Note: the PDK is modified. The flow below ran on IHP SG13G2 with a modified .lib file, in which the cells' delays, pin capacitances and power were randomly rescaled. The results are therefore not those of the original IHP SG13G2. The other PDK files (.lef, .gds, wire RC) are unchanged.

### src/rtl/dc_pred_pkg.sv
// Shared types and constants for the DC intra-prediction sequencer.
package dc_pred_pkg;

  localparam int unsigned DC_BIT_DEPTH   = 8;
  localparam int unsigned DC_MAX_PU_LOG2 = 3;
  localparam int unsigned DC_ACC_W       = 15;

  localparam logic [2:0] PU_4  = 3'd0;
  localparam logic [2:0] PU_8  = 3'd1;
  localparam logic [2:0] PU_16 = 3'd2;
  localparam logic [2:0] PU_32 = 3'd3;

  localparam logic [DC_BIT_DEPTH-1:0] DC_MID = {1'b1, {(DC_BIT_DEPTH-1){1'b0}}};

  typedef enum logic [2:0] {
    ST_IDLE,
    ST_FETCH_T,
    ST_FETCH_L,
    ST_CALC,
    ST_EMIT,
    ST_DONE
  } state_e;

  // Oversized PU codes saturate to the largest supported size.
  function automatic logic [2:0] clamp_pu(input logic [2:0] code, input logic [2:0] max_code);
    return (code > max_code) ? max_code : code;
  endfunction

endpackage

### src/rtl/dc_pred_ctrl_if.sv
// Reference-fetch and sub-block descriptor buses of the DC sequencer.
interface dc_pred_ctrl_if
  import dc_pred_pkg::*;
#(
  parameter int unsigned BIT_DEPTH = DC_BIT_DEPTH
);
  logic                   ref_rd;
  logic                   ref_side;
  logic [2:0]             ref_idx;
  logic                   ref_ack;
  logic [4*BIT_DEPTH-1:0] ref_data;

  logic                   blk_valid;
  logic                   blk_ready;
  logic [2:0]             blk_x;
  logic [2:0]             blk_y;
  logic                   blk_edge_t;
  logic                   blk_edge_l;

  modport master (
    output ref_rd, ref_side, ref_idx,
    input  ref_ack, ref_data,
    output blk_valid, blk_x, blk_y, blk_edge_t, blk_edge_l,
    input  blk_ready
  );

  modport slave (
    input  ref_rd, ref_side, ref_idx,
    output ref_ack, ref_data,
    input  blk_valid, blk_x, blk_y, blk_edge_t, blk_edge_l,
    output blk_ready
  );
endinterface

### src/rtl/dc_pred_acc.sv
// Reference-sample accumulator with registered rounding/shift to the DC value.
module dc_pred_acc
  import dc_pred_pkg::*;
#(
  parameter int unsigned BIT_DEPTH = DC_BIT_DEPTH,
  parameter int unsigned ACC_W     = DC_ACC_W
) (
  input  logic                   clk,
  input  logic                   rst,
  input  logic                   clr,
  input  logic                   add_en,
  input  logic                   calc,
  input  logic [2:0]             pu,
  input  logic [1:0]             side_mask,
  input  logic [4*BIT_DEPTH-1:0] ref_data,
  output logic [BIT_DEPTH-1:0]   dc_val
);
  localparam logic [BIT_DEPTH-1:0] MID = {1'b1, {(BIT_DEPTH-1){1'b0}}};

  logic [ACC_W-1:0]     acc;
  logic [ACC_W-1:0]     sum01, sum23, grp_sum;
  logic [ACC_W-1:0]     rnd;
  logic [BIT_DEPTH-1:0] dc_next;

  // Two-level adder tree over the four samples of one group.
  assign sum01   = ACC_W'(ref_data[0*BIT_DEPTH +: BIT_DEPTH]) + ACC_W'(ref_data[1*BIT_DEPTH +: BIT_DEPTH]);
  assign sum23   = ACC_W'(ref_data[2*BIT_DEPTH +: BIT_DEPTH]) + ACC_W'(ref_data[3*BIT_DEPTH +: BIT_DEPTH]);
  assign grp_sum = sum01 + sum23;

  // side_mask = {left, top}; one side averages N samples, both sides 2N.
  always_comb begin
    rnd     = '0;
    dc_next = MID;
    case (side_mask)
      2'b11: begin
        rnd     = acc + (ACC_W'(4) << pu);
        dc_next = BIT_DEPTH'(rnd >> (pu + 3'd3));
      end
      2'b01, 2'b10: begin
        rnd     = acc + (ACC_W'(2) << pu);
        dc_next = BIT_DEPTH'(rnd >> (pu + 3'd2));
      end
      default: dc_next = MID;
    endcase
  end

  always_ff @(posedge clk or posedge rst) begin
    if (rst) begin
      acc    <= '0;
      dc_val <= '0;
    end else begin
      if (clr)         acc <= '0;
      else if (add_en) acc <= acc + grp_sum;
      if (calc)        dc_val <= dc_next;
    end
  end

endmodule

### src/rtl/dc_pred_ctrl.sv
// DC intra-prediction sequencer: reference fetch, DC calculation, 4x4 sub-block walk.
// Optional edge-filter flags are enabled by defining DC_EDGE_FILT_EN.
module dc_pred_ctrl
  import dc_pred_pkg::*;
#(
  parameter int unsigned BIT_DEPTH   = DC_BIT_DEPTH,
  parameter int unsigned MAX_PU_LOG2 = DC_MAX_PU_LOG2,
  parameter int unsigned ACC_W       = DC_ACC_W
) (
  input  logic                 clk,
  input  logic                 rst,
  input  logic                 start,
  input  logic [2:0]           pu,
  input  logic                 left_valid,
  input  logic                 top_valid,
  output logic                 busy,
  output logic                 done,
  output logic [BIT_DEPTH-1:0] dc_val,
  dc_pred_ctrl_if.master       bus
);
  localparam logic [2:0] MAX_PU = 3'(MAX_PU_LOG2);

  state_e     state, state_d;
  logic [2:0] pu_q, pu_d;
  logic       top_q, top_d, left_q, left_d;
  logic       busy_d, done_d;
  logic       ref_rd, ref_rd_d, ref_side, ref_side_d;
  logic [2:0] ref_idx, ref_idx_d;
  logic       blk_valid, blk_valid_d;
  logic [2:0] blk_x, blk_x_d, blk_y, blk_y_d;
  logic       edge_t, edge_t_d, edge_l, edge_l_d;
  logic       acc_clr, acc_add, acc_calc;
  logic [2:0] last_idx;

  // Groups per side and blocks per row/column are both 1<<PU.
  assign last_idx = 3'((4'd1 << pu_q) - 4'd1);

  always_comb begin
    state_d     = state;
    pu_d        = pu_q;
    top_d       = top_q;
    left_d      = left_q;
    busy_d      = 1'b0;
    done_d      = 1'b0;
    ref_rd_d    = ref_rd;
    ref_side_d  = ref_side;
    ref_idx_d   = ref_idx;
    blk_valid_d = blk_valid;
    blk_x_d     = blk_x;
    blk_y_d     = blk_y;
    edge_t_d    = 1'b0;
    edge_l_d    = 1'b0;
    acc_clr     = 1'b0;
    acc_add     = 1'b0;
    acc_calc    = 1'b0;

    case (state)
      ST_IDLE: if (start) begin
        pu_d      = clamp_pu(pu, MAX_PU);
        top_d     = top_valid;
        left_d    = left_valid;
        acc_clr   = 1'b1;
        ref_idx_d = '0;
        if (top_valid) begin
          state_d    = ST_FETCH_T;
          ref_rd_d   = 1'b1;
          ref_side_d = 1'b0;
        end else if (left_valid) begin
          state_d    = ST_FETCH_L;
          ref_rd_d   = 1'b1;
          ref_side_d = 1'b1;
        end else begin
          state_d    = ST_CALC;
        end
      end
      ST_FETCH_T: if (ref_rd && bus.ref_ack) begin
        acc_add = 1'b1;
        if (ref_idx == last_idx) begin
          ref_idx_d = '0;
          if (left_q) begin
            state_d    = ST_FETCH_L;
            ref_side_d = 1'b1;
          end else begin
            state_d  = ST_CALC;
            ref_rd_d = 1'b0;
          end
        end else begin
          ref_idx_d = ref_idx + 3'd1;
        end
      end
      ST_FETCH_L: if (ref_rd && bus.ref_ack) begin
        acc_add = 1'b1;
        if (ref_idx == last_idx) begin
          state_d    = ST_CALC;
          ref_rd_d   = 1'b0;
          ref_side_d = 1'b0;
          ref_idx_d  = '0;
        end else begin
          ref_idx_d = ref_idx + 3'd1;
        end
      end
      ST_CALC: begin
        acc_calc    = 1'b1;
        state_d     = ST_EMIT;
        blk_valid_d = 1'b1;
        blk_x_d     = '0;
        blk_y_d     = '0;
      end
      // Raster walk, X fastest; advances only on a completed handshake.
      ST_EMIT: if (blk_valid && bus.blk_ready) begin
        if (blk_x == last_idx) begin
          blk_x_d = '0;
          if (blk_y == last_idx) begin
            state_d     = ST_DONE;
            blk_valid_d = 1'b0;
            blk_y_d     = '0;
            done_d      = 1'b1;
          end else begin
            blk_y_d = blk_y + 3'd1;
          end
        end else begin
          blk_x_d = blk_x + 3'd1;
        end
      end
      ST_DONE: state_d = ST_IDLE;
      default: state_d = ST_IDLE;
    endcase

    busy_d = (state_d != ST_IDLE);

`ifdef DC_EDGE_FILT_EN
    edge_t_d = blk_valid_d & top_q  & (blk_y_d == 3'd0) & (pu_q < PU_32);
    edge_l_d = blk_valid_d & left_q & (blk_x_d == 3'd0) & (pu_q < PU_32);
`else
    edge_t_d = 1'b0;
    edge_l_d = 1'b0;
`endif
  end

  always_ff @(posedge clk or posedge rst) begin
    if (rst) begin
      state     <= ST_IDLE;
      pu_q      <= '0;
      top_q     <= 1'b0;
      left_q    <= 1'b0;
      busy      <= 1'b0;
      done      <= 1'b0;
      ref_rd    <= 1'b0;
      ref_side  <= 1'b0;
      ref_idx   <= '0;
      blk_valid <= 1'b0;
      blk_x     <= '0;
      blk_y     <= '0;
      edge_t    <= 1'b0;
      edge_l    <= 1'b0;
    end else begin
      state     <= state_d;
      pu_q      <= pu_d;
      top_q     <= top_d;
      left_q    <= left_d;
      busy      <= busy_d;
      done      <= done_d;
      ref_rd    <= ref_rd_d;
      ref_side  <= ref_side_d;
      ref_idx   <= ref_idx_d;
      blk_valid <= blk_valid_d;
      blk_x     <= blk_x_d;
      blk_y     <= blk_y_d;
      edge_t    <= edge_t_d;
      edge_l    <= edge_l_d;
    end
  end

  assign bus.ref_rd     = ref_rd;
  assign bus.ref_side   = ref_side;
  assign bus.ref_idx    = ref_idx;
  assign bus.blk_valid  = blk_valid;
  assign bus.blk_x      = blk_x;
  assign bus.blk_y      = blk_y;
  assign bus.blk_edge_t = edge_t;
  assign bus.blk_edge_l = edge_l;

  dc_pred_acc #(
    .BIT_DEPTH (BIT_DEPTH),
    .ACC_W     (ACC_W)
  ) u_acc (
    .clk       (clk),
    .rst       (rst),
    .clr       (acc_clr),
    .add_en    (acc_add),
    .calc      (acc_calc),
    .pu        (pu_q),
    .side_mask ({left_q, top_q}),
    .ref_data  (bus.ref_data),
    .dc_val    (dc_val)
  );

endmodule
### src/flat_wrapper.sv
// flat-port wrapper written by rule: the top's interface ports become plain ports
module dc_pred_ctrl_flat import dc_pred_pkg::*;
#(
  parameter int unsigned BIT_DEPTH   = DC_BIT_DEPTH,
  parameter int unsigned MAX_PU_LOG2 = DC_MAX_PU_LOG2,
  parameter int unsigned ACC_W       = DC_ACC_W
)
  (clk, rst, start, pu, left_valid, top_valid, busy, done, dc_val, bus_ref_rd, bus_ref_side, bus_ref_idx, bus_ref_ack, bus_ref_data, bus_blk_valid, bus_blk_x, bus_blk_y, bus_blk_edge_t, bus_blk_edge_l, bus_blk_ready);
  dc_pred_ctrl_if #(.BIT_DEPTH(BIT_DEPTH)) bus_i ();
  input  logic clk;
  input  logic rst;
  input  logic start;
  input  logic [2:0] pu;
  input  logic left_valid;
  input  logic top_valid;
  output logic busy;
  output logic done;
  output logic [BIT_DEPTH-1:0] dc_val;
  output wire logic [$bits(bus_i.ref_rd)-1:0] bus_ref_rd;
  output wire logic [$bits(bus_i.ref_side)-1:0] bus_ref_side;
  output wire logic [$bits(bus_i.ref_idx)-1:0] bus_ref_idx;
  input wire logic [$bits(bus_i.ref_ack)-1:0] bus_ref_ack;
  input wire logic [$bits(bus_i.ref_data)-1:0] bus_ref_data;
  output wire logic [$bits(bus_i.blk_valid)-1:0] bus_blk_valid;
  output wire logic [$bits(bus_i.blk_x)-1:0] bus_blk_x;
  output wire logic [$bits(bus_i.blk_y)-1:0] bus_blk_y;
  output wire logic [$bits(bus_i.blk_edge_t)-1:0] bus_blk_edge_t;
  output wire logic [$bits(bus_i.blk_edge_l)-1:0] bus_blk_edge_l;
  input wire logic [$bits(bus_i.blk_ready)-1:0] bus_blk_ready;
  assign bus_ref_rd = bus_i.ref_rd;
  assign bus_ref_side = bus_i.ref_side;
  assign bus_ref_idx = bus_i.ref_idx;
  assign bus_i.ref_ack = bus_ref_ack;
  assign bus_i.ref_data = bus_ref_data;
  assign bus_blk_valid = bus_i.blk_valid;
  assign bus_blk_x = bus_i.blk_x;
  assign bus_blk_y = bus_i.blk_y;
  assign bus_blk_edge_t = bus_i.blk_edge_t;
  assign bus_blk_edge_l = bus_i.blk_edge_l;
  assign bus_i.blk_ready = bus_blk_ready;
  dc_pred_ctrl #(.BIT_DEPTH(BIT_DEPTH), .MAX_PU_LOG2(MAX_PU_LOG2), .ACC_W(ACC_W)) u_core (.clk(clk), .rst(rst), .start(start), .pu(pu), .left_valid(left_valid), .top_valid(top_valid), .busy(busy), .done(done), .dc_val(dc_val), .bus(bus_i));
endmodule
### config.mk
export PLATFORM = ihp-sg13g2
export DESIGN_NAME = dc_pred_ctrl_flat
export DESIGN_NICKNAME = d
export VERILOG_FILES = /design/src/rtl/dc_pred_pkg.sv /design/src/rtl/dc_pred_ctrl_if.sv /design/src/rtl/dc_pred_acc.sv /design/src/rtl/dc_pred_ctrl.sv /design/src/flat_wrapper.sv
export SDC_FILE = /design/constraint.sdc
export NUM_CORES = 1
export LEC_CHECK = 0
export ABC_AREA = 1
export ABC_CLOCK_PERIOD_IN_PS = 1970
export BUFFER_PORTS_ARGS = -buffer_cell sg13g2_buf_1
export CORE_UTILIZATION = 53
export CTS_CLUSTER_DIAMETER = 40
export DETAILED_ROUTE_END_ITERATION = 10
export HOLD_SLACK_MARGIN = 0.02
export LIB_FILES = /design/modified/sg13g2_stdcell_typ_1p20V_25C.lib
export PLACE_DENSITY = 0.78
export SETUP_SLACK_MARGIN = 0.1
export SLEW_MARGIN = 20
export SYNTH_ARGS = -nofsm -noshare
export SYNTH_HDL_FRONTEND = slang
export SYNTH_SLANG_ARGS = --single-unit
### constraint.sdc
create_clock -name clk -period 1.97 [get_ports clk]
set_input_delay 0.2955 -clock clk [delete_from_list [all_inputs] [get_ports clk]]
set_output_delay 0.2955 -clock clk [all_outputs]
set_load 0.005 [all_outputs]
### ihp-sg13g2_excerpts/config.mk
# Some lines of ihp-sg13g2/config.mk
# A value set with ?= is a default, which the design's own settings replace.
export DONT_USE_CELLS += \
sg13g2_lgcp_1 \
sg13g2_sighold \
sg13g2_slgcp_1 \
sg13g2_dfrbp_2
export CORE_MARGIN ?= 17.5
export PLACE_DENSITY ?= 0.65
export MIN_ROUTING_LAYER    ?= Metal2
export MAX_ROUTING_LAYER    ?= Metal5
### ihp-sg13g2_excerpts/tech.lef
# Some lines of ihp-sg13g2/lef/sg13g2_tech.lef
LAYER Metal2
  TYPE ROUTING ;
  DIRECTION VERTICAL ;
  PITCH 0.48 ;
  WIDTH 0.20 ;
END Metal2
LAYER Metal3
  TYPE ROUTING ;
  DIRECTION HORIZONTAL ;
  PITCH 0.42 ;
  WIDTH 0.20 ;
END Metal3
LAYER Metal4
  TYPE ROUTING ;
  DIRECTION VERTICAL ;
  PITCH 0.48 ;
  WIDTH 0.20 ;
END Metal4
LAYER Metal5
  TYPE ROUTING ;
  DIRECTION HORIZONTAL ;
  PITCH 0.42 ;
  WIDTH 0.20 ;
END Metal5
# Some lines of ihp-sg13g2/lef/sg13g2_stdcell.lef
SITE CoreSite
  CLASS CORE ;
  SIZE 0.48 BY 3.78 ;
END CoreSite
### ihp-sg13g2_excerpts/setRC.tcl
# Some lines of ihp-sg13g2/setRC.tcl
# kohm/um and pF/um, for estimates until the routed wires are extracted.
set_layer_rc -layer Metal2 -resistance 2.53519E-03 -capacitance 1.69121E-04
set_layer_rc -layer Metal3 -resistance 1.54329E-03 -capacitance 1.82832E-04
set_layer_rc -layer Metal4 -resistance 6.31424E-04 -capacitance 1.66454E-04
set_layer_rc -layer Metal5 -resistance 6.84051E-04 -capacitance 8.57431E-05
set_wire_rc -signal -resistance 2.07259E-03 -capacitance 1.73072E-04
set_wire_rc -clock -resistance 2.48603E-03 -capacitance 1.44812E-04
### ihp-sg13g2_excerpts/modified/cells.lib
/* modified .lib (not the original values) */
/* Excerpt of the modified library that the flow read. Cells: for some kinds of gate, the type with
   the most total area after synthesis (run 1). It also covers part of the worst setup path after
   synthesis (run 1). Some of that path's arcs have their delay table, with only the index points
   near the path's slews and loads. Where several tables fit an arc's edges, the slowest sets its
   delay; tables that set no delay on this path are left out. Further tables are examples, with
   their first few index points only. Everything else is left out. */
/* /design/modified/sg13g2_stdcell_typ_1p20V_25C.lib (modified) */
library (sg13g2_stdcell_typ_1p20V_25C) {
  delay_model : table_lookup;
  capacitive_load_unit (1,pf);
  leakage_power_unit : "1pW";
  time_unit : "1ns";
  voltage_unit : "1V";
  nom_voltage : 1.2;
  power_lut_template (POWER_7x7ds1) {
    variable_1 : input_transition_time;
    variable_2 : total_output_net_capacitance;
  }
  lu_table_template (TIMING_DELAY_7x7ds1) {
    variable_1 : input_net_transition;
    variable_2 : total_output_net_capacitance;
  }
  power_lut_template (passive_POWER_7x1ds1) {
    variable_1 : input_transition_time;
  }
  cell (sg13g2_a21oi_1) {
    area : 9.072;
    cell_leakage_power : 91.5816;
    pin (Y) {
      direction : "output";
      function : "!((A1*A2)+B1)";
      timing () {
        related_pin : "A1";
        timing_sense : negative_unate;
        timing_type : combinational;
        cell_rise (TIMING_DELAY_7x7ds1) {
          index_1 ("0.0186, 0.0966, 0.174");
          index_2 ("0.001, 0.0234");
          values ( \
            "0.0548849, 0.209083", \
            "0.0849979, 0.24706", \
            "0.101482, 0.278989" \
          );
        }
      }
    }
    pin (A1) {
      direction : "input";
      capacitance : 0.00262211;
    }
    pin (A2) {
      direction : "input";
      capacitance : 0.00265306;
    }
    pin (B1) {
      direction : "input";
      capacitance : 0.00250411;
    }
  }
  cell (sg13g2_and2_1) {
    area : 9.072;
    cell_leakage_power : 148.619;
    pin (X) {
      direction : "output";
      function : "(A*B)";
      timing () {
        related_pin : "A";
        timing_sense : positive_unate;
        timing_type : combinational;
        cell_rise (TIMING_DELAY_7x7ds1) {
          index_1 ("0.0186, 0.0966, 0.174");
          index_2 ("0.001, 0.0234");
          values ( \
            "0.0616567, 0.125626", \
            "0.0915931, 0.156468", \
            "0.111238, 0.176881" \
          );
        }
      }
    }
    pin (A) {
      direction : "input";
      capacitance : 0.00190692;
    }
    pin (B) {
      direction : "input";
      capacitance : 0.00190209;
    }
  }
  cell (sg13g2_buf_1) {
    area : 7.2576;
    cell_leakage_power : 152.237;
    pin (X) {
      direction : "output";
      function : "A";
      timing () {
        related_pin : "A";
        timing_sense : positive_unate;
        timing_type : combinational;
        cell_rise (TIMING_DELAY_7x7ds1) {
          index_1 ("0.0186, 0.0966");
          index_2 ("0.001, 0.0234, 0.039");
          values ( \
            "0.0407547, 0.0945583, 0.130291", \
            "0.0680389, 0.122367, 0.158157" \
          );
        }
      }
    }
    pin (A) {
      direction : "input";
      capacitance : 0.00192388;
    }
  }
  cell (sg13g2_dfrbpq_1) {
    area : 48.9888;
    cell_leakage_power : 428.833;
    pin (Q) {
      direction : "output";
      function : "IQ";
      timing () {
        related_pin : "CLK";
        timing_sense : non_unate;
        timing_type : rising_edge;
        cell_rise (TIMING_DELAY_7x7ds1) {
          index_1 ("0.0186, 0.0966, 0.174");
          index_2 ("0.001, 0.0234");
          values ( \
            "0.182885, 0.259221", \
            "0.226843, 0.303851", \
            "0.256876, 0.333742" \
          );
        }
      }
    }
    pin (CLK) {
      direction : "input";
      capacitance : 0.00204956;
      internal_power () {
        rise_power (passive_POWER_7x1ds1) {
          index_1 ("0.0186, 0.0966");
          values ( \
            "0.0132562, 0.0127926" \
          );
        }
      }
    }
    pin (D) {
      direction : "input";
      capacitance : 0.00105052;
    }
    pin (RESET_B) {
      direction : "input";
      capacitance : 0.00376413;
    }
    ff (IQ,IQN) {
      clear : "RESET_B'";
      clocked_on : "CLK";
      next_state : "D";
    }
  }
  cell (sg13g2_inv_1) {
    area : 5.4432;
    cell_leakage_power : 59.223;
    pin (Y) {
      direction : "output";
      function : "!(A)";
      timing () {
        related_pin : "A";
        timing_sense : negative_unate;
        timing_type : combinational;
        cell_rise (TIMING_DELAY_7x7ds1) {
          index_1 ("0.0186, 0.0966");
          index_2 ("0.001, 0.0234, 0.039");
          values ( \
            "0.0232381, 0.0959335, 0.144795", \
            "0.0450117, 0.143938, 0.194746" \
          );
        }
      }
    }
    pin (A) {
      direction : "input";
      capacitance : 0.00240866;
    }
  }
  cell (sg13g2_mux2_1) {
    area : 18.144;
    cell_leakage_power : 189.681;
    pin (X) {
      direction : "output";
      function : "(!S*A0)+(S*A1)";
      timing () {
        related_pin : "A0";
        timing_sense : positive_unate;
        timing_type : combinational;
        cell_rise (TIMING_DELAY_7x7ds1) {
          index_1 ("0.0186, 0.0966");
          index_2 ("0.001, 0.0234");
          values ( \
            "0.1112, 0.2106", \
            "0.161187, 0.261055" \
          );
        }
      }
    }
    pin (A0) {
      direction : "input";
      capacitance : 0.00205761;
    }
    pin (A1) {
      direction : "input";
      capacitance : 0.00213461;
    }
    pin (S) {
      direction : "input";
      capacitance : 0.00373723;
    }
  }
  cell (sg13g2_nand2_1) {
    area : 7.2576;
    cell_leakage_power : 134.868;
    pin (Y) {
      direction : "output";
      function : "!(A*B)";
      timing () {
        related_pin : "A";
        timing_sense : negative_unate;
        timing_type : combinational;
        cell_fall (TIMING_DELAY_7x7ds1) {
          index_1 ("0.0186, 0.0966");
          index_2 ("0.001, 0.0234");
          values ( \
            "0.0322598, 0.132832", \
            "0.0566364, 0.177191" \
          );
        }
      }
      internal_power () {
        related_pin : "B";
        rise_power (POWER_7x7ds1) {
          index_1 ("0.0186, 0.0966, 0.174");
          index_2 ("0.001, 0.0234, 0.039");
          values ( \
            "0.00270459, 0.00290915, 0.00287493", \
            "0.00249308, 0.00272041, 0.00272762", \
            "0.00265438, 0.00263491, 0.00268636" \
          );
        }
      }
    }
    pin (A) {
      direction : "input";
      capacitance : 0.00253962;
    }
    pin (B) {
      direction : "input";
      capacitance : 0.00262075;
    }
  }
  cell (sg13g2_nor2_1) {
    area : 7.2576;
    cell_leakage_power : 121.898;
    pin (Y) {
      direction : "output";
      function : "!(A+B)";
    }
    pin (A) {
      direction : "input";
      capacitance : 0.00282783;
    }
    pin (B) {
      direction : "input";
      capacitance : 0.00271473;
    }
  }
  cell (sg13g2_nor2_2) {
    area : 10.8864;
    pin (Y) {
      direction : "output";
      function : "!(A+B)";
      timing () {
        related_pin : "B";
        timing_sense : negative_unate;
        timing_type : combinational;
        cell_rise (TIMING_DELAY_7x7ds1) {
          index_1 ("0.0186, 0.0966");
          index_2 ("0.001, 0.0234, 0.039");
          values ( \
            "0.0360306, 0.115208, 0.168171", \
            "0.0598385, 0.154561, 0.208713" \
          );
        }
      }
    }
    pin (A) {
      direction : "input";
      capacitance : 0.00539709;
    }
    pin (B) {
      direction : "input";
      capacitance : 0.00521202;
    }
  }
  cell (sg13g2_o21ai_1) {
    area : 9.072;
    cell_leakage_power : 103.845;
    pin (Y) {
      direction : "output";
      function : "!((A1+A2)*B1)";
      timing () {
        related_pin : "A1";
        timing_sense : negative_unate;
        timing_type : combinational;
        cell_rise (TIMING_DELAY_7x7ds1) {
          index_1 ("0.0186, 0.0966, 0.174");
          index_2 ("0.001, 0.0234");
          values ( \
            "0.0862255, 0.288479", \
            "0.122999, 0.330281", \
            "0.14691, 0.366057" \
          );
        }
      }
    }
    pin (A1) {
      direction : "input";
      capacitance : 0.00323669;
    }
    pin (A2) {
      direction : "input";
      capacitance : 0.00320698;
    }
    pin (B1) {
      direction : "input";
      capacitance : 0.00308124;
    }
  }
  cell (sg13g2_or2_1) {
    area : 9.072;
    cell_leakage_power : 113.746;
    pin (X) {
      direction : "output";
      function : "(A+B)";
      timing () {
        related_pin : "A";
        timing_sense : positive_unate;
        timing_type : combinational;
        cell_rise (TIMING_DELAY_7x7ds1) {
          index_1 ("0.0186, 0.0966, 0.174");
          index_2 ("0.001, 0.0234");
          values ( \
            "0.042275, 0.0917557", \
            "0.0701478, 0.120021", \
            "0.0881227, 0.138648" \
          );
        }
      }
    }
    pin (A) {
      direction : "input";
      capacitance : 0.00190094;
    }
    pin (B) {
      direction : "input";
      capacitance : 0.00176878;
    }
  }
  cell (sg13g2_tielo) {
    area : 7.2576;
    cell_leakage_power : 57.2695;
    pin (L_LO) {
      direction : "output";
      function : "0";
    }
  }
  cell (sg13g2_xnor2_1) {
    area : 14.5152;
    cell_leakage_power : 286.307;
    pin (Y) {
      direction : "output";
      function : "!(A^B)";
      timing () {
        related_pin : "B";
        timing_sense : positive_unate;
        timing_type : combinational;
        when : "A";
        cell_fall (TIMING_DELAY_7x7ds1) {
          index_1 ("0.0186, 0.0966");
          index_2 ("0.001, 0.0234, 0.039");
          values ( \
            "0.0589907, 0.133816, 0.185986", \
            "0.0852456, 0.162049, 0.2144" \
          );
        }
      }
      internal_power () {
        related_pin : "B";
        rise_power (POWER_7x7ds1) {
          index_1 ("0.0186, 0.0966, 0.174");
          index_2 ("0.001, 0.0234, 0.039");
          values ( \
            "0.0100229, 0.00998122, 0.00975382", \
            "0.00959801, 0.00979665, 0.00974838", \
            "0.00960504, 0.00981422, 0.00974493" \
          );
        }
      }
    }
    pin (A) {
      direction : "input";
      capacitance : 0.00449743;
    }
    pin (B) {
      direction : "input";
      capacitance : 0.00407065;
    }
  }
}
# results with the modified .lib
* Yosys cells after proc, flatten, opt, wreduce, memory -nomap -nowiden *
Index checks and enable logic that the tools add are counted.

storage, ports and cells
  register bits after elaboration = 45
  latch bits = 0
  RAM bits = 0
  ROM bits = 0
  input port bits = 42
  output and inout bits = 24
  logic and storage cells = 126
  memories = 0

cells by class
  add/sub/neg operators = 12
  $mul = 0
  div/mod/pow operators = 0
  $lt $le $gt $ge = 1
  equality and inequality tests = 22
  shifts and indexed selects = 5
  multiplexer cells = 55
  bitwise logic cells = 0
  reductions and logical operators = 17

operator list
  operator                                           number
  2-to-1 mux 3 bit                                   18
  adder 15 bit                                       3
  2-to-1 mux 15 bit                                  2
  >> shifter 15 x 3 -> 8 bit                         2
  2-to-1 mux 1 bit                                   27
  adder 8 x 8 -> 9 bit                               2
  != test 2 x 1 -> 1 bit (second input constant)     9
  one-hot mux 3 bit (2 select lines)                 3
  one-hot mux 8 bit (2 select lines)                 1
  AND reduction 8 bit                                2
  adder 15 x 9 -> 15 bit                             1
  one-hot mux 3 bit (5 select lines)                 1
  << shifter 2 x 3 -> 15 bit (first input constant)  1
  << shifter 3 x 3 -> 15 bit (first input constant)  1
  adder 3 x 1 -> 3 bit (second input constant)       3
  == test 3 bit                                      3
  adder 3 x 2 -> 3 bit (second input constant)       2
  == test 3 x 2 -> 1 bit (second input constant)     2
  one-hot mux 1 bit (3 select lines)                 2
  AND reduction 3 bit                                2
  nonzero test 2 bit                                 3
  nonzero test 3 bit                                 2
  == test 2 bit (second input constant)              2
  != test 2 bit (second input constant)              2
  13 further kinds                                   16

* Depth between registers and ports, before layout *
Gate-level depths: netlist (run 1).

  depth after elaboration = 8
  gate-level depth with buffers = 28
  gate-level depth less buffers = 28

* Cells and area by module *
From an unflattened synthesis (run 1), not the netlist that was laid out.

unflattened totals
  cell total of the unflattened synthesis = 731
  area, all modules = 8767.0 sq um

by module, submodules not included
  module        times used  cells each  area each (sq um)  seq. area each (sq um)
  dc_pred_acc   1           580         6595.1             1126.7
  dc_pred_ctrl  1           151         2171.8             1028.8

* Least setup slack after synthesis (run 1) *
No wires, ideal clock.

  path kind = input port to flip-flop
  from = input bus_ref_data[8]
  to = register u_core.u_acc.acc[13]
  library setup time = 140 ps
  data arrival time = 1799 ps
  required time = 1830 ps
  slack = 31 ps
  stages on the path = 26
  path buffers = 0
  path through = nand2_1 inv_1 nand2_1 nand2_2 nand2_2 nand2_2 nand2_1 nand2_1 nand2_1 nand2_2 xor2_1 xnor2_1 xnor2_1 nand2_2 nand2_2 nand2_2 nand2_2 nand2_2 nand2_2 nand3_1 nand2_2 nand2_2 nand2_2 nand3_1 xnor2_1 nor2_2

between the ends
  cells in the longest elaborated chain, start to end = 5

ends and longest elaborated chain
  item                    line                text
  start, declared         flat_wrapper.sv:23  input wire logic [$bits(bus_i.ref_data)-1:0] bus_ref_data;
  adder 8 x 8 -> 9 bit    dc_pred_acc.sv:26   assign sum01 = ACC_W'(ref_data[0*BIT_DEPTH +: BIT_DEPTH]) + ACC_W'(ref_data[1*BIT_DEPTH +: BIT_DEPTH]);
  adder 15 x 9 -> 15 bit  dc_pred_acc.sv:28   assign grp_sum = sum01 + sum23;
  adder 15 bit            dc_pred_acc.sv:53   else if (add_en) acc <= acc + grp_sum;
  2-to-1 mux 15 bit       dc_pred_acc.sv:53
  2-to-1 mux 15 bit       dc_pred_acc.sv:52   if (clr) acc <= '0;
  end signal, assigned    dc_pred_acc.sv:53
  end, declared           dc_pred_acc.sv:20   logic [ACC_W-1:0] acc;

No other way between the ends. The select of a mux whose other input is x is not followed.
A chain may end at the register's enable or synchronous reset.

* Worst setup path after layout (run 1) *
  from = register u_core.pu_q[1]
  to = register u_core.u_acc.dc_val[4]

between the ends
  cells in the longest elaborated chain, start to end = 4
  elaborated cells between the ends (all ways) = 9
  those cells by class = add/sub: 4; shift: 4; mux: 1

ends and longest elaborated chain
  item                                                                      line                                  text
  start, declared                                                           dc_pred_ctrl.sv:24                    logic [2:0] pu_q, pu_d;
  start signal, assigned                                                    dc_pred_ctrl.sv:158                   pu_q <= pu_d;
  << shifter 3 x 3 -> 15 bit or << shifter 2 x 3 -> 15 bit (tied branches)  dc_pred_acc.sv:36, dc_pred_acc.sv:40
  adder 15 bit, on equally long branches                                    dc_pred_acc.sv:36, dc_pred_acc.sv:40
  >> shifter 15 x 3 -> 8 bit, on equally long branches                      dc_pred_acc.sv:37, dc_pred_acc.sv:41
  one-hot mux 8 bit (2 select lines) *                                      dc_pred_acc.sv:34                     case (side_mask)
  end signal, assigned                                                      dc_pred_acc.sv:54                     if (calc) dc_val <= dc_next;
  end, declared                                                             dc_pred_acc.sv:16                     output logic [BIT_DEPTH-1:0] dc_val

Every way passes the cells marked *; elsewhere a longest branch is shown, timed or not.

* The excerpt's cells in the synthesized netlist (run 1) *
cells by type
  cell              number  total area (sq um)
  dfrbpq_1          43      2106.5
  xnor2_1           62      899.9
  nand2_1           93      675.0
  o21ai_1           61      553.4
  inv_1             72      391.9
  a21oi_1           36      326.6
  nor2_1            31      225.0
  and2_1            13      117.9
  nor2_2            7       76.2
  buf_1             10      72.6
  mux2_1            1       18.1
  or2_1             2       18.1
  tielo             1       7.3
  other types (19)  131     1502.1
  total             563     6990.7

* Cell delays on the worst setup path before layout (run 1) *
No wires, ideal clock.

start of the path
  path kind = input port to flip-flop
  input arrival = 0.2955 ns

arcs
  cell           pins  transitions  input transition (ns)  fanout  output load (pF)  arc delay (ns)  arrival at the output (ns)
  nand2_1        B->Y  rise->fall   0.0000                 2       0.0068            0.0564          0.3519
  inv_1          A->Y  fall->rise   0.0514                 1       0.0027            0.0388          0.3907
  nand2_1        B->Y  rise->fall   0.0297                 1       0.0048            0.0586          0.4494
  nand2_2        A->Y  fall->rise   0.0519                 2       0.0091            0.0448          0.4942
  nand2_2        A->Y  rise->fall   0.0381                 1       0.0048            0.0448          0.5390
  nand2_2        A->Y  fall->rise   0.0368                 2       0.0068            0.0362          0.5751
  nand2_1        A->Y  rise->fall   0.0332                 1       0.0025            0.0438          0.6189
  nand2_1        A->Y  fall->rise   0.0352                 2       0.0068            0.0480          0.6669
  nand2_1        A->Y  rise->fall   0.0448                 1       0.0048            0.0588          0.7258
  nand2_2        A->Y  fall->rise   0.0484                 2       0.0068            0.0396          0.7653
  xor2_1         B->X  rise->rise   0.0332                 2       0.0067            0.0929          0.8582
  xnor2_1        B->Y  rise->rise   0.0705                 2       0.0061            0.0860          0.9443
  (+2 left out)  -     -            -                      -       -                 -               -
  nand2_2        A->Y  fall->rise   0.0392                 2       0.0083            0.0396          1.1642
  nand2_2        A->Y  rise->fall   0.0405                 2       0.0067            0.0503          1.2145
  nand2_2        A->Y  fall->rise   0.0426                 2       0.0083            0.0406          1.2551
  nand2_2        A->Y  rise->fall   0.0405                 2       0.0067            0.0503          1.3054
  nand2_2        A->Y  fall->rise   0.0426                 3       0.0085            0.0408          1.3462
  nand3_1        A->Y  rise->fall   0.0408                 1       0.0048            0.0804          1.4266
  nand2_2        A->Y  fall->rise   0.0767                 3       0.0110            0.0563          1.4828
  nand2_2        A->Y  rise->fall   0.0461                 1       0.0048            0.0473          1.5301
  nand2_2        A->Y  fall->rise   0.0390                 3       0.0077            0.0385          1.5686
  nand3_1        A->Y  rise->fall   0.0386                 2       0.0066            0.0910          1.6596
  xnor2_1        B->Y  fall->fall   0.0864                 1       0.0051            0.0958          1.7553
  nor2_2         B->Y  fall->rise   0.0425                 1       0.0010            0.0435          1.7988

end of the path
  data arrival time = 1.7988 ns
  required time = 1.8302 ns
  slack = 0.0314 ns

# results with the modified .lib
==> results by group, run 1 <==
Status
  – Status: complete, but fails checks
  – Failing checks: negative setup slack

Global routing
  – Initial antenna violation count: 0
  – First-pass GRT wire length: 26.5 mm
  – Grt ovf: 0
  – Largest net degree at the start of global routing: 9
  – Gr usage total: 10.1%
  – Vias in the first global route: 4348

Logic synthesis
  – Synth area leader: dfrbpq_1
  – Synth Register Bits: 43
  – Netlist cell types: 32
  – Post-synth top cells: 93 x nand2_1, 72 x inv_1, 62 x xnor2_1
  – Top FF cell, synth: dfrbpq_1
  – Top-count cell post-synth: nand2_1
  – Post-Syn Area: 6990 µm²
  – Top-area cell type share of the netlist area: 30.1%
  – YS warnings: 1
  – Post-Syn Instances: 563
  – Sequential fraction of the synthesis area: 30.1%
  – Mapped Avg Cell Area: 12.4 µm²
  – Largest cells by area after synthesis: dfrbpq_1 30%, xnor2_1 13%, nand2_1 9.7%

Clock network
  – Clock Latency Late Sink: 0.18 ns
  – Inserted Clock Buffers: 9
  – Clk root buf: buf_4
  – Clock Sink Count: 43
  – CTS tree: built
  – Htree depth: 3
  – Clk pin slew, worst setup/hold paths: 0.03 ns
  – # hold bufs at CTS: 0
  – Max Buffers Root-to-Sink: 2

Timing
  – Final min period: 2.41 ns
  – Slew @ Worst Pin: 0.298 ns
  – Tcrit/Tclk final: 122%
  – Fin worst setup slack: -0.440 ns
  – Max-fanout violation count: 0
  – Final setup fails: 18
  – Slew Viols, Final: 0
  – Rel. slew slack: 88.1%
  – RSZ-0062 raised after global routing: true
  – Worst Skew: 0.00648 ns
  – Fin. Hold Viols: 0
  – FMAX: 415 MHz

Power
  – Pwr dens: 785 nW/µm²
  – Peak supply drop: 13200 µV
  – P_leak: 320 nW

Die
  – Row cnt: 30
  – N_taps: 0
  – Core Region: 13000 µm²
  – Chip height: 150 µm
  – Die area: 22500 µm²
  – DIE WIDTH: 150 µm
  – IO Pins: 66
  – Starting density of the core: 54.0%

Setup path
  – Setup CP Type: flip-flop to flip-flop
  – Worst endpoint required time: 1.99 ns
  – Largest fanout on the critical path: 4
  – Worst setup path startpoint: u_core.pu_q[1]
  – Crit path DAT: 2.43 ns
  – RR Startpoint: u_core.pu_q[1]
  – Endpoint class of the critical path: flip-flop
  – Critical path launch point type: flip-flop

Route
  – Metal3 WL post-DR: 6.70 mm
  – Final ANT Viol Nets: 0
  – Pre-antenna DRT Iters: 5
  – Wl on Metal2: 9.62 mm
  – Detailed Route Iter0 Violations: 436
  – Drt wl/cell: 22.7 µm
  – Drt total wl: 19.2 mm
  – Total number of vias: 5082
  – Metal4 WL: 2.90 mm
  – Via density: 5.99
  – DRC Markers: 0

Place
  – Placed cell count: 724
  – DP Wirelength: 11.7 mm
  – PortBufs: 63
  – Placer Congestion: 0.500
  – Worst slack, placed: -0.190 ns

Finish
  – Reg area: 2120 µm²
  – Non-Filler Instances: 849
  – Area growth, synth to finish: 34.2%
  – Layout filler cell count: 570
  – Final nets: 888
  – Ant diodes: 0
  – Multi-input logic area: 4400 µm²
  – Share of cells above drive strength 1: 14.3%
  – Fin util: 72.4%

Worst hold path
  – Worst Min Path Start: u_core.u_acc.dc_val[6]
  – Hold/Removal Path Class: flip-flop to flip-flop

Flow run
  – Total of max-cap violations: 0
-- report_power, final --
part	internal (mW)	switching, mW
clock network	0.225	0.179
logic	2.37	2.37
registers	2.04	0.176
total	4.64	2.72
-- through the flow --
stage | hold WS [ns] | power [mW] | cell area (µm²) | setup TNS (ns)
after global routing | 0.351 | 7.84 | 9380 | -7.15
final | 0.336 | 7.36 | 9380 | -4.49
after CTS | 0.324 | 6.47 | 8970 | -0.533
after global placement | 0.322 | 5.33 | 8130 | -0.294
after detailed placement | 0.332 | 5.47 | 8130 | -1.19
after floorplan | 0.321 | 4.52 | 7020 | 0
-- cell type report --
type | count | area share (%)
multi-input cells | 427 | 46.9
repair buffers | 287 | 23.8
flip-flops and latches | 43 | 22.5
inverters | 76 | 4.72
clock buffers | 14 | 1.88
tie cells | 2 | 0.155
-- cell usage in the layout (no fill, tap or decap), drive strengths merged --
| cell | Yosys | final |
|---|---|---|
| nor2b | 2 | 2 |
| xor2 | 25 | 25 |
| dfrbpq | 43 | 43 |
| tielo | 1 | 2 |
| inv | 76 | 76 |
| nand4 | 6 | 6 |
| a22oi | 6 | 6 |
| buf | 16 | 301 |
| nor3 | 9 | 9 |
| o21ai | 61 | 61 |
| mux2 | 1 | 1 |
| or3 | 1 | 1 |
| nor2 | 38 | 38 |
| a21o | 4 | 4 |
| and3 | 1 | 1 |
| nand3 | 19 | 19 |
| a221oi | 4 | 4 |
| and2 | 13 | 13 |
| nand2b | 13 | 13 |
| or2 | 2 | 2 |
| nor4 | 1 | 1 |
| xnor2 | 62 | 62 |
| a21oi | 39 | 39 |
| nand2 | 120 | 120 |
-- worst paths after layout --
| check | to | slack, ns | cells past startpoint |
|---|---|---|---|
| worst max-delay path | u_core.u_acc.dc_val[4] | -0.44 | 24 |
| worst min-delay path | u_core.u_acc.dc_val[6] | 0.34 | 2 |
| worst max register to register | u_core.u_acc.dc_val[4] | -0.44 | 24 |
| worst min register to register | u_core.u_acc.dc_val[6] | 0.34 | 2 |
| max in group asynchronous | u_core.u_acc.acc[0] | 1.17 | 4 |
| min in group asynchronous | u_core.bus.blk_y[0] | 0.43 | 2 |
-- state kept, by name (all words and copies together), names as in the netlist, 2 cells and up --
name	cells
u_core.u_acc.dc_val	8
u_core.bus.blk_x	3
u_core.u_acc.acc	14
u_core.bus.ref_idx	3
u_core.state	3
u_core.bus.blk_y	3
u_core.pu_q	2
-- critical path, stage by stage (launching register included) --
cell and delay, ns:
dfrbpq_2 0.23, buf_2 0.07, inv_4 0.03, nand2_2 0.07
inv_2 0.05, nand2_2 0.05, o21ai_1 0.08, nand2_1 0.09
o21ai_1 0.13, nand2_2 0.11, o21ai_1 0.10, nand2_2 0.10
buf_1 0.08, buf_1 0.07, buf_1 0.06, buf_1 0.05
buf_1 0.06, buf_1 0.06, buf_1 0.06, xnor2_1 0.11
mux2_1 0.22, inv_2 0.06, o21ai_1 0.11, a21oi_1 0.09
a22oi_1 0.10
-- cell families after synthesis --
family	after synthesis	share of synthesized area, %
AO/OA/AOI/OAI	114	15.7
XOR/XNOR	87	18.1
buffers and inverters	92	8.59
flip-flops	43	30.1
multiplexers	1	0.260
other	1	0.104
AND/OR/NAND/NOR	225	27.1
-- per-layer routing --
| metal | track usage [%] | part of all wire, % | vias to the layer above |
|---|---|---|---|
| Metal1 | - | - | 2394 |
| Metal2 | 28.4 | 50 | 2241 |
| Metal3 | 13.5 | 35 | 445 |
| Metal4 | 0.331 | 15 | 2 |
| Metal5 | 0 | 0.062 | - |
-- repair_timing --
item | 4_1_cts | 5_1_grt
setup buffers | 72 | 39
resized for setup | 28 | 34
setup endpoints to repair | 11 | 19
pin swaps | 17 | 32
Note: power is estimated with default switching activity, not from simulation.
==> run 2: changes to the inputs <==
Settings changed: CTS_BUF_LIST set to sg13g2_buf_16.
# results with the modified .lib
==> run 2 against run 1 <==
Cell count fell by 0.59%. Non-clock buffer count fell by 5. First-iteration DRC count rose by 14%. Setup slack got worse by 0.065 ns. Register-to-register slack got worse by 0.06 ns. Die area did not move. Sequential cell count did not move. Total power rose by 7.5%. Worst hold slack got worse by 0.0058 ns. The run still ends with negative setup slack unresolved. Wire length rose by 9.1%. Largest cell class unchanged. Clock-buffer cell count fell by 5.
==> results by group, run 2 (synthesis results as in run 1) <==
Status
  – Status: complete, but fails checks (unchanged)
  – Failing checks: negative setup slack (unchanged)

Die
  – Die area: 22500 µm² (unchanged)
  – Core Region: 13000 µm² (unchanged)
  – Chip height: 150 µm (unchanged)
  – Starting density of the core: 54.0% (unchanged)
  – DIE WIDTH: 150 µm (unchanged)
  – N_taps: 0 (unchanged)
  – Row cnt: 30 (unchanged)
  – IO Pins: 66 (unchanged)

Finish
  – Most common cell after layout, fill and taps aside: buf_1 (unchanged)
  – Biggest register: u_core.u_acc.acc (unchanged)
  – Share of cells above drive strength 1: 15.4% (was 14.3%)
  – Layout filler cell count: 538 (was 570)
  – Largest regs: u_core.u_acc.acc: 14 flops, u_core.u_acc.dc_val: 8 flops (unchanged)
  – Non-Filler Instances: 844 (was 849)
  – Number of flip-flops in the largest register: 14 (unchanged)
  – Final nets: 883 (was 888)
  – Ant diodes: 0 (unchanged)
  – Area growth, synth to finish: 38.2% (was 34.2%)
  – Multi-input logic area: 4460 µm² (was 4400 µm²)
  – Non-Filler Cell Area, Final: 9660 µm² (was 9380 µm²)
  – Most frequent cells in the layout: 250 x buf_1, 77 x nand2_1, 69 x inv_1, 62 x xnor2_1, 61 x o21ai_1 (was 260 x buf_1, 78 x nand2_1, 66 x inv_1, 62 x xnor2_1, 61 x o21ai_1)
  – Reg area: 2110 µm² (was 2120 µm²)

Place
  – Placer Congestion: 0.500 (unchanged)
  – Placed Area: 8130 µm² (unchanged)
  – Placed cell count: 724 (unchanged)
  – PortBufs: 63 (unchanged)
  – DP Wirelength: 11.7 mm (unchanged)

Clock network
  – Max Buffers Root-to-Sink: 2 (unchanged)
  – Clk pin slew, worst setup/hold paths: 0.02 ns (was 0.03 ns)
  – Htree depth: 3 (unchanged)
  – CTS tree: built (unchanged)
  – Inserted Clock Buffers: 9 (unchanged)
  – Clock Sink Count: 43 (unchanged)
  – Clock Latency Late Sink: 0.12 ns (was 0.18 ns)
  – Clk root buf: buf_16 (was buf_4)

Timing
  – Final setup fails: 17 (was 18)
  – Tcrit/Tclk final: 126% (was 122%)
  – RSZ-0062 raised after global routing: true (unchanged)
  – Final min period: 2.48 ns (was 2.41 ns)
  – Fin worst setup slack: -0.505 ns (was -0.440 ns)
  – Slew @ Worst Pin: 0.333 ns (was 0.298 ns)
  – Hold WS: 0.331 ns (was 0.336 ns)
  – Fin. Hold Viols: 0 (unchanged)
  – FMAX: 404 MHz (was 415 MHz)
  – Slew Viols, Final: 0 (unchanged)
  – Worst Skew: 0.00232 ns (was 0.00648 ns)
  – Rel. slew slack: 86.7% (was 88.1%)
  – Max-fanout violation count: 0 (unchanged)

Power
  – Pwr dens: 820 nW/µm² (was 785 nW/µm²)
  – Final Power: 7.92 mW (was 7.36 mW)
  – Peak supply drop: 12300 µV (was 13200 µV)
  – P_leak: 318 nW (was 320 nW)

Setup path
  – Flop2flop setup slack: -0.51 ns (was -0.44 ns)
  – Number of buffers and inverters on the critical path: 4 (was 11)
  – R2r endpoint: u_core.u_acc.dc_val[7] (was u_core.u_acc.dc_val[4])
  – Max incr delay on CP: 0.22 ns (was 0.23 ns)
  – Crit path to: u_core.u_acc.dc_val[7] (was u_core.u_acc.dc_val[4])
  – Worst path depth: 20 (was 24)
  – Critical path launch point type: flip-flop (unchanged)
  – Worst setup path startpoint: u_core.pu_q[1] (unchanged)
  – Endpoint class of the critical path: flip-flop (unchanged)
  – Critical path's most frequent cell: o21ai_1 (was buf_1)
  – Top delay family on crit path: simple AND/OR/NAND/NOR gates (was buffers and inverters)
  – Worst endpoint required time: 1.94 ns (was 1.99 ns)
  – Crit-path slowest cell: dfrbpq_2 (unchanged)
  – Largest fanout on the critical path: 4 (unchanged)
  – Setup CP Type: flip-flop to flip-flop (unchanged)
  – Crit-path cells: buf_2, inv_4, nand2_2, buf_2, a21oi_2, nand2_2, o21ai_1, nand2_1, o21ai_1, nand3_1, nand2b_2, nor2_2, nand3_1, buf_2, nor2_2, a21oi_1, o21ai_1, nand4_1, nand3_1, o21ai_1 (was buf_2, inv_4, nand2_2, inv_2, nand2_2, o21ai_1, nand2_1, o21ai_1, nand2_2, o21ai_1, nand2_2, buf_1, buf_1, buf_1, buf_1, buf_1, buf_1, buf_1, xnor2_1, mux2_1, inv_2, o21ai_1, a21oi_1, a22oi_1)
  – RR Startpoint: u_core.pu_q[1] (unchanged)
  – Crit path DAT: 2.44 ns (was 2.43 ns)
  – R2R cell count: 20 (was 24)

Worst hold path
  – Hold/Removal Path Class: flip-flop to flip-flop (unchanged)
  – Hold path depth: 2 (unchanged)

Global routing
  – Initial antenna violation count: 0 (unchanged)
  – Vias in the first global route: 4619 (was 4348)
  – First-pass GRT wire length: 29.6 mm (was 26.5 mm)
  – Largest net degree at the start of global routing: 9 (unchanged)
  – Gr usage total: 11.6% (was 10.1%)
  – Grt ovf: 0 (unchanged)

Route
  – DRC Markers: 0 (unchanged)
  – Detailed Route Iter0 Violations: 497 (was 436)
  – Final ANT Viol Nets: 0 (unchanged)
  – Pre-antenna DRT Iters: 5 (unchanged)
  – Drt wl/cell: 24.9 µm (was 22.7 µm)
  – Drt total wl: 21.0 mm (was 19.2 mm)
  – Total number of vias: 5235 (was 5082)
  – Via density: 6.20 (was 5.99)

Flow run
  – Total of max-cap violations: 0 (unchanged)
## run 2: changes by cell type in the layout (fill, tap and decap cells not counted), sizes merged
cell / before / now
buf: 301 / 291
inv: 76 / 81
## run 2: metal layers
layer | routed length, µm | vias up | GRT usage (%)
Metal1 | - | 2388 | -
Metal2 | 10200 | 2375 | 32.7
Metal3 | 7300 | 459 | 14.0
Metal4 | 3380 | 13 | 2.11
Metal5 | 71 | - | 0
## run 2: how the worst min path moves through the flow
| stage | to | startpoint |
|---|---|---|
| final | u_core.u_acc.dc_val[6] | u_core.u_acc.dc_val[6] |
| after global routing | u_core.u_acc.dc_val[2] | u_core.u_acc.dc_val[2] |
| after CTS | u_core.u_acc.dc_val[6] | u_core.u_acc.dc_val[6] |
| after detailed placement | u_core.u_acc.dc_val[6] | u_core.u_acc.dc_val[6] |
| after global placement | u_core.u_acc.dc_val[6] | u_core.u_acc.dc_val[6] |
| after floorplan | u_core.u_acc.dc_val[6] | u_core.u_acc.dc_val[6] |
## run 2: metrics by stage
step           util [%]  setup TNS, ns  setup WS, ns
5_1_grt            74.6          -7.61        -0.596
6_report           74.6          -5.14        -0.505
3_3_place_gp       62.8         -0.294       -0.0801
3_5_place_dp       62.8          -1.19        -0.190
4_1_cts            71.7         -0.571        -0.101
2_1_floorplan         -              0        0.0443
## run 2: what timing repair did
item | 4_1_cts | 5_1_grt
hold buffers | 0 | 0
pin swaps | 19 | 34
endpoints found under the setup margin | 11 | 26
setup buffers | 82 | 24
resized for setup | 25 | 50
## run 2: worst register-to-register path: stages (launching register included)
cell and delay [ns]:
dfrbpq_2 0.22, buf_2 0.08, inv_4 0.03, nand2_2 0.07
buf_2 0.08, a21oi_2 0.12, nand2_2 0.09, o21ai_1 0.10
nand2_1 0.11, o21ai_1 0.10, nand3_1 0.18, nand2b_2 0.18
nor2_2 0.13, nand3_1 0.13, buf_2 0.10, nor2_2 0.08
a21oi_1 0.11, o21ai_1 0.10, nand4_1 0.19, nand3_1 0.09
o21ai_1 0.06
## run 2: final cells by class
class,instances,share of cell area [%]
clock inverter,5,0.282
timing repair buffer,282,22.8
clock buffer,9,4.23
inverter,76,4.58
sequential,43,21.8
tie,2,0.150
multi-input combinational,427,46.1
## run 2: power by group
| part | total [mW] | internal (mW) | switching, mW |
|---|---|---|---|
| logic | 4.73 | 2.30 | 2.43 |
| registers | 2.23 | 2.04 | 0.185 |
| clock network | 0.962 | 0.702 | 0.260 |
| total | 7.92 | 5.04 | 2.87 |
